--- config.mk ---
export PLATFORM = asap7
export DESIGN_NAME = fetch_unit
export DESIGN_NICKNAME = d
export VERILOG_FILES = /design/src/rtl/fetch_unit.sv
export SDC_FILE = /design/constraint.sdc
export NUM_CORES = 1
export LEC_CHECK = 0
export BUFFER_PORTS_ARGS = -buffer_cell BUFx4_ASAP7_75t_R
export CORE_ASPECT_RATIO = 1.5
export CORE_UTILIZATION = 55
export CORNER = WC
export DETAILED_ROUTE_END_ITERATION = 16
export GPL_ROUTABILITY_DRIVEN = 0
export GPL_TIMING_DRIVEN = 0
export PLACE_DENSITY_LB_ADDON = 0.2
export SYNTH_ARGS = -nofsm -noshare
export SYNTH_HDL_FRONTEND = slang
export SYNTH_SLANG_ARGS = --single-unit
--- constraint.sdc ---
# times in ps, capacitances in fF
create_clock -name clk -period 633 [get_ports clk]
set_clock_uncertainty 10 [all_clocks]
set_input_delay 0 -clock clk [delete_from_list [all_inputs] [get_ports clk]]
set_output_delay 0 -clock clk [all_outputs]
set_load 1 [all_outputs]
--- src/rtl/fetch_unit.sv ---
// fetch_unit: sequential PC generator, imem request/response, prefetch queue.
// Optional FETCH_BYPASS_EN: empty-queue responses reach the decoder same cycle.
package fetch_pkg;
  typedef logic [31:0] instruction_t;

  typedef struct packed {
    instruction_t data;
    logic [31:0]  pc;
    logic         fault;
  } fq_entry_t;
endpackage

module fetch_unit
  import fetch_pkg::*;
#(
  parameter logic [31:0] RESET_PC    = 32'h0000_0000,
  parameter int          QUEUE_DEPTH = 4
) (
  input  logic        clk,
  input  logic        reset,
  output logic        imem_req_valid,
  input  logic        imem_req_ready,
  output logic [31:0] imem_req_addr,
  input  logic        imem_rsp_valid,
  input  logic [31:0] imem_rsp_data,
  input  logic        imem_rsp_err,
  input  logic        redirect_valid,
  input  logic [31:0] redirect_pc,
  output logic        instr_valid,
  input  logic        instr_ready,
  output logic [31:0] instr,
  output logic [31:0] instr_pc,
  output logic        instr_fault
);

  localparam int AW = $clog2(QUEUE_DEPTH);
  localparam int CW = AW + 1;
  localparam logic [CW:0] DEPTH_W = (CW+1)'(QUEUE_DEPTH);

  fq_entry_t   mem [QUEUE_DEPTH];
  fq_entry_t   hold;
  fq_entry_t   head_e;
  fq_entry_t   rsp_e;
  fq_entry_t   cur;

  logic [31:0]   fetch_pc;
  logic [31:0]   rsp_pc;
  logic [31:0]   redir_al;
  logic [AW-1:0] head;
  logic [AW-1:0] tail;
  logic [CW-1:0] count;
  logic [CW-1:0] inflight;
  logic [CW-1:0] discard;
  logic [CW:0]   used;

  logic have;
  logic req_fire;
  logic rsp_keep;
  logic byp;
  logic byp_take;
  logic push;
  logic pop;

  assign redir_al = redirect_pc & 32'hFFFF_FFFC;
  assign used     = {1'b0, count} + {1'b0, inflight};
  assign have     = count != '0;

  // reset gate keeps the request idle while reset is held
  assign imem_req_valid = !reset && !redirect_valid
                        && (used < DEPTH_W);
  assign imem_req_addr  = fetch_pc;
  assign req_fire       = imem_req_valid && imem_req_ready;

  assign rsp_keep = imem_rsp_valid && !redirect_valid
                  && (discard == '0);

`ifdef FETCH_BYPASS_EN
  assign byp = !reset && rsp_keep && !have;
`else
  assign byp = 1'b0;
`endif

  assign byp_take = byp && instr_ready;
  assign push     = rsp_keep && !byp_take;
  assign pop      = have && instr_ready && !redirect_valid;

  assign head_e = mem[head];

  always_comb begin
    rsp_e       = '0;
    rsp_e.data  = imem_rsp_data;
    rsp_e.pc    = rsp_pc;
    rsp_e.fault = imem_rsp_err;
  end

  always_comb begin
    cur = hold;
    unique case (1'b1)
      have:    cur = head_e;
      byp:     cur = rsp_e;
      default: cur = hold;
    endcase
  end

  assign instr_valid = have || byp;
  assign instr       = cur.data;
  assign instr_pc    = cur.pc;
  assign instr_fault = cur.fault;

  always_ff @(posedge clk) begin
    if (push) begin
      mem[tail] <= rsp_e;
    end
  end

  always_ff @(posedge clk or posedge reset) begin
    if (reset) begin
      hold <= '0;
    end else if (instr_valid) begin
      hold <= cur;
    end
  end

  always_ff @(posedge clk or posedge reset) begin
    if (reset) begin
      fetch_pc <= RESET_PC;
      rsp_pc   <= RESET_PC;
      head     <= '0;
      tail     <= '0;
      count    <= '0;
      discard  <= '0;
    end else if (redirect_valid) begin
      // everything still in flight belongs to the old stream
      fetch_pc <= redir_al;
      rsp_pc   <= redir_al;
      head     <= '0;
      tail     <= '0;
      count    <= '0;
      discard  <= inflight - CW'(imem_rsp_valid);
    end else begin
      if (req_fire) begin
        fetch_pc <= fetch_pc + 32'd4;
      end
      if (rsp_keep) begin
        rsp_pc <= rsp_pc + 32'd4;
      end
      if (imem_rsp_valid && discard != '0) begin
        discard <= discard - CW'(1);
      end
      if (push) begin
        tail <= tail + AW'(1);
      end
      if (pop) begin
        head <= head + AW'(1);
      end
      count <= count + CW'(push) - CW'(pop);
    end
  end

  always_ff @(posedge clk or posedge reset) begin
    if (reset) begin
      inflight <= '0;
    end else begin
      inflight <= inflight + CW'(req_fire)
                - CW'(imem_rsp_valid);
    end
  end

endmodule

==> flow_metrics.env, run 1 <==
export IMPL_critPathCaptureType="register"
export IMPL_synth_common_cells="AO21x1, DFFHQNx1, AOI21x1"
export IMPL_place_inst=2517
export IMPL_synth_ff_type="DFFHQNx1"
export IMPL_routed_wl_m3_mm=3.59
export IMPL_die_x_um=20.3
export IMPL_worstPathCellList="NAND3x1 -> OR2x2 -> BUFx2 -> XNOR2x2 -> OR3x1 -> FAx1 -> XOR2x2 -> XNOR2x2 -> AND2x2"
export IMPL_clk_latency_ps=130
export IMPL_setup_viol=0
export IMPL_yosysWarningCount=1
export IMPL_grt_remaining_overflow=0
export IMPL_m4_length_um=568
export IMPL_drive_above_1_share=0.408
export IMPL_pin_count=170
export IMPL_cp_max_fo=10
export IMPL_worstPathArrival_ps=704
export IMPL_area_delta_synth_final_pct=22.2
export IMPL_wirelength_mm=6.39
export IMPL_critPathLaunchType="register"
export IMPL_placed_cell_area_um2=305
export IMPL_hold_path_class="input port to register"
export IMPL_outcome="complete, no violations"
export IMPL_drt_first_pass_iters=4
export IMPL_total_leakage_power_nw=3950
export IMPL_instances_no_fill=2865
export IMPL_synthCells=2013
export IMPL_synth_area_um2=276
export IMPL_drc_errors=0
export IMPL_fp_row_count=101
export IMPL_crit_cells=9
export IMPL_slew_headroom=0.537
export IMPL_crit_family="simple AND/OR/NAND/NOR gates"
export IMPL_cpMostUsedCell="XNOR2x2"
export IMPL_grt_pass1_wl_mm=9.97
export IMPL_cts_sinks=390
export IMPL_rrSetupSlack_ps=13
export IMPL_cts_root_buf="BUFx8"
export IMPL_fillers=2487
export IMPL_vias_per_cell=7.15
export IMPL_slowest_stage="DFFASRHQNx1"
export IMPL_synth_top_cell_area_share=0.266
export IMPL_cts_reportedPaths_clkPinSlew_ps=25
export IMPL_crit_start="discard[0]"
export IMPL_ys_ff_latch=390
export IMPL_die_area_um2=597
export IMPL_min_period_ps=620
export IMPL_slew_violations=0
export IMPL_dr_first_iter_drc_count=357
export IMPL_crit_type="register to register"
export IMPL_multi_input_area_um2=130
export IMPL_required_ps=717
export IMPL_synth_area_leaders="DFFHQNx1, DFFASRHQNx1, AOI21x1"
export IMPL_ys_types=41
export IMPL_rsz0062_at_grt="false"
export IMPL_ir_drop_uv=3030
export IMPL_wire_per_inst_um=2.23
export IMPL_die_h_um=29.4
export IMPL_grt_usage=0.128
export IMPL_grt_pass1_vias=19434
export IMPL_num_vias=20497
export IMPL_diodes=0
export IMPL_rr_worst_depth=9
export IMPL_syn_mean_instance_area_um2=0.137
export IMPL_core_um2=498
export IMPL_postSynth_asyncResetShare=0.354
export IMPL_final_area_um2=337
export IMPL_max_stage_delay_ps=118
export IMPL_r2r_end="count[2]"
export IMPL_start_util=0.555
export IMPL_cts_tree="built"
export IMPL_grt_max_degree=53
export IMPL_powerDensity_nw_per_um2=7340
export IMPL_synth_most_common_cell="AO21x1"
export IMPL_max_freq_mhz=1610
export IMPL_cts_buffers=21
export IMPL_r2r_start="discard[0]"
export IMPL_m2_length_mm=2.07
export IMPL_yosys_area_top_type="DFFHQNx1"
export IMPL_io_buffers=162
export IMPL_hpwl_mm=4.61
export IMPL_hold_viol_final=0
export IMPL_max_cap_violations=0
export IMPL_period_share=0.979
export IMPL_ant_nets=0
export IMPL_ys_seq_area_frac=0.456
export IMPL_endpoint="count[2]"
export IMPL_cts_buffer_depth=3
export IMPL_ctsHtreeMaxLevel=1
export IMPL_worst_slew_pin_slew_ps=148
export IMPL_area_sequential_um2=126
export IMPL_crit_buf_inv=1
export IMPL_fin_nets=2722
==> repair_timing <==
action                                 in CTS  in global routing
setup buffers                               1                  1
hold buffers                              308                  1
setup endpoints to repair                  64                 64
endpoints found under the hold margin     292                  1
pin swaps                                   0                  1
==> layout by cell type (no fill, tap or decap), types with 16 or more instances in the layout <==
master	netlist	final
NOR2x1	156	156
OR3x1	24	24
AO21x1	255	255
INVx1	176	174
NAND2x1	120	120
OAI21x1	16	16
OR4x1	17	17
OA211x2	130	130
DFFHQNx1	252	252
BUFx2	135	448
OA21x2	46	46
BUFx3	19	20
BUFx16f	0	18
TIEHIx1	1	138
AOI21x1	209	209
BUFx4	0	162
XNOR2x2	20	20
DFFASRHQNx1	138	138
AND2x2	172	172
==> final cells by class <==
type | count | share of cell area
Multi-Input combinational cell | 1286 | 0.386
Tie cell | 140 | 0.0181
Sequential cell | 390 | 0.373
Inverter | 177 | 0.0233
Tap cell | 202 | 0.0175
Timing Repair Buffer | 475 | 0.119
Clock buffer | 31 | 0.0240
Clock inverter | 6 | 0.00298
Buffer | 158 | 0.0359
==> report_power, final <==
part           internal, W  total [W]  leakage (nW)  switching, W
Clock             0.000215   0.000416           183      0.000201
Sequential        0.000849   0.000982          1160      0.000131
Combinational     0.000583    0.00108          2610      0.000494
==> stage by stage <==
stage	setup TNS (ps)	setup WS, ps	total power, W	utilization	hold slack, ps
floorplan	0	61.9	0.00174	-	-4.38
global placement	-27.7	-27.7	0.00202	0.612	37.3
detailed placement	-32.2	-32.2	0.00204	0.614	35.5
CTS	0	1.09	0.00248	0.678	0.110
global route	0	2.45	0.00256	0.678	1.11
finish	0	13.1	0.00248	0.678	3.96
==> tightest hold or removal path, cell delays in order <==
cell	delay [ps]
BUFx2	23
BUFx4	37
BUFx2	28
AND2x2	27
BUFx2	32
AO31x2	22
==> flip-flops by register name, summed over array words and instances (netlist names) <==
signal and cells:
count 3, imem_req_addr 30, discard 3, rsp_pc 30
hold 65, head 2, inflight 3, mem 252
tail 2
==> routing by layer <==
metal	vias to the layer above	share of wire	global-route usage
M1	7885	-	-
M2	11293	0.32	0.263
M3	1168	0.56	0.308
M4	147	0.089	0.0201
M5	2	0.026	0.0237
M6	2	0	0
M7	-	0	0
==> kinds of logic (layout without fill, tap and decap cells) <==
family | count (synthesis) | in the layout | share of synthesized area
AOI/OAI and AO/OA | 692 | 692 | 0.268
xor gates and xnor gates | 34 | 34 | 0.0198
adders and majority gates | 2 | 2 | 0.00148
buffers and inverters | 335 | 847 | 0.0719
DFF | 390 | 390 | 0.456
other | 2 | 140 | 0.000317
and+or+nand+nor | 558 | 558 | 0.182
==> worst min-delay path by stage <==
stage	startpoint	end	cells past startpoint
after floorplan	redirect_pc[12]	imem_req_addr[12]	2
after global placement	redirect_pc[12]	imem_req_addr[12]	3
after detailed placement	reset	imem_req_addr[19]	2
after CTS	imem_req_ready	imem_req_addr[25]	5
after global routing	redirect_pc[29]	rsp_pc[29]	6
final	redirect_pc[29]	rsp_pc[29]	6
Power figures use the tool's default switching activity.
==> inputs of run 2 (changes only) <==
Settings changed: SETUP_SLACK_MARGIN set to 30.0.
==> flow_metrics.env, run 2 (same netlist as run 1, synthesis figures left out) <==
export IMPL_placed_cell_area_um2=305
export IMPL_fin_nets=2728
export IMPL_crit_type="register to register"
export IMPL_die_x_um=20.3
export IMPL_ctsHtreeMaxLevel=1
export IMPL_grt_pass1_wl_mm=9.98
export IMPL_cts_tree="built"
export IMPL_layout_common_cells="BUFx2, AO21x1, DFFHQNx1"
export IMPL_final_common_cell="BUFx2"
export IMPL_hpwl_mm=4.61
export IMPL_period_share=0.927
export IMPL_fillers=2486
export IMPL_drive_above_1_share=0.410
export IMPL_worstPathArrival_ps=671
export IMPL_largest_register="mem"
export IMPL_cts_buffers=21
export IMPL_slew_violations=0
export IMPL_p_int_w=0.00165
export IMPL_fp_row_count=101
export IMPL_max_cap_violations=0
export IMPL_vias_per_cell=7.17
export IMPL_ant_nets=0
export IMPL_ir_drop_uv=3020
export IMPL_clockPowerShare=0.167
export IMPL_die_area_um2=597
export IMPL_wirelength_mm=6.41
export IMPL_layout_setup_ws_ps=46.0
export IMPL_io_buffers=162
export IMPL_critPathCaptureType="register"
export IMPL_total_leakage_power_nw=3960
export IMPL_required_ps=717
export IMPL_crit_start="discard[2]"
export IMPL_hold_viol_final=0
export IMPL_start_util=0.555
export IMPL_switching_share=0.333
export IMPL_core_um2=498
export IMPL_rrSetupSlack_ps=46
export IMPL_fin_tns_setup_ps=0
export IMPL_largest_register_ffs=252
export IMPL_rsz0062_at_grt="false"
export IMPL_slew_headroom=0.622
export IMPL_cpMostUsedCell="XNOR2x2"
export IMPL_worst_slew_pin_slew_ps=121
export IMPL_num_vias=20598
export IMPL_cts_sinks=390
export IMPL_p_seq_frac=0.395
export IMPL_min_period_ps=587
export IMPL_grt_remaining_overflow=0
export IMPL_max_stage_delay_ps=108
export IMPL_drc_errors=0
export IMPL_wire_per_inst_um=2.23
export IMPL_r2r_start="discard[2]"
export IMPL_clk_latency_ps=131
export IMPL_hold_path_class="input port to register"
export IMPL_slowest_stage="DFFASRHQNx1"
export IMPL_cts_reportedPaths_clkPinSlew_ps=26
export IMPL_m4_usage=0.0201
export IMPL_dr_first_iter_drc_count=353
export IMPL_largestRegisters="mem (252), hold (65)"
export IMPL_busiest_layer="M3"
export IMPL_critPathLaunchType="register"
export IMPL_die_h_um=29.4
export IMPL_grt_max_degree=53
export IMPL_grt_usage=0.128
export IMPL_dp_slack_ps=-32.2
export IMPL_pin_count=170
export IMPL_combPwrFrac=0.438
export IMPL_max_freq_mhz=1700
export IMPL_crit_family="XOR/XNOR gates"
export IMPL_cts_buffer_depth=3
export IMPL_worstPathCellList="INVx1 -> OR2x2 -> BUFx3 -> XNOR2x2 -> OR3x1 -> FAx1 -> XOR2x2 -> XNOR2x2 -> AND2x2"
export IMPL_crit_buf_inv=2
export IMPL_grt_use_m3=0.308
export IMPL_switchingPower_w=0.000827
export IMPL_cts_root_buf="BUFx8"
export IMPL_hold_ws_ps=4.93
export IMPL_min_from="imem_req_ready"
export IMPL_outcome="complete, no violations"
export IMPL_cp_max_fo=10
export IMPL_area_delta_synth_final_pct=22.4
export IMPL_final_area_um2=338
export IMPL_fin_util=0.679
export IMPL_grt_use_m2=0.263
export IMPL_powerDensity_nw_per_um2=7340
export IMPL_setup_viol=0
export IMPL_grt_pass1_vias=19446
export IMPL_drt_first_pass_iters=4
export IMPL_diodes=0
==> run 2: changes by cell type in the layout (fill, tap and decap cells not counted) <==
| cell | before | now |
|---|---|---|
| BUFx3 | 20 | 24 |
| INVx2 | 1 | 2 |
| NAND2x1 | 120 | 119 |
| BUFx4f | 2 | 3 |
| NAND2x2 | 1 | 2 |
| INVx1 | 174 | 173 |
| BUFx2 | 448 | 449 |
==> run 2: power groups by stage <==
stage,clock network [W],registers [W],logic (W)
CTS,0.000415,0.000981,0.00108
global placement,0,0.000996,0.00103
floorplan,0,0.000984,0.000760
finish,0.000415,0.000981,0.00109
detailed placement,0,0.000999,0.00104
global route,0.000432,0.000990,0.00114
==> run 2: final timing paths <==
| check | end | cells past startpoint |
|---|---|---|
| worst min register to register | mem[2][28] | 1 |
| min in group asynchronous | imem_req_addr[19] | 7 |
| worst min-delay path | imem_req_addr[25] | 5 |
| worst max-delay path | count[2] | 9 |
| max in group asynchronous | hold[64] | 8 |
| worst max register to register | count[2] | 9 |
==> run 2: tightest hold or removal path, delay by kind of cell <==
family / cells / cell delay [ps]
buffers and inverters: 2 / 68
AO/OA/AOI/OAI: 2 / 51
AND/OR/NAND/NOR: 1 / 49
==> run 2: routing by layer <==
metal  wire length [µm]  vias up
M2                 2080    11383
M5                  159        0
M4                  567      137
M7                    0        -
M1                    -     7897
M6                    0        0
M3                 3600     1181
==> run 2: timing repair <==
action	4_1_cts	5_1_grt
hold endpoints to repair	292	1
setup endpoints to repair	66	65
setup buffers	2	6
pin swaps	1	0
hold buffers	308	1
==> run 2: metrics by stage <==
| stage | std cells | power, W |
|---|---|---|
| final | 2871 | 0.00248 |
| after global placement | 2515 | 0.00202 |
| after global routing | 2871 | 0.00257 |
| after detailed placement | 2517 | 0.00204 |
| after floorplan | 2151 | 0.00174 |
| after CTS | 2864 | 0.00248 |
==> run 2: area by class of cell <==
cell class                      count  area, µm²  area share
Buffer                            158       12.2      0.0361
Inverter                          177       7.89      0.0233
Tap cell                          202       5.89      0.0174
Timing Repair Buffer              481       40.6       0.120
Clock inverter                      6       1.01     0.00298
Clock buffer                       31       8.11      0.0240
Sequential cell                   390        126       0.372
Multi-Input combinational cell   1286        130       0.386
Tie cell                          140       6.12      0.0181
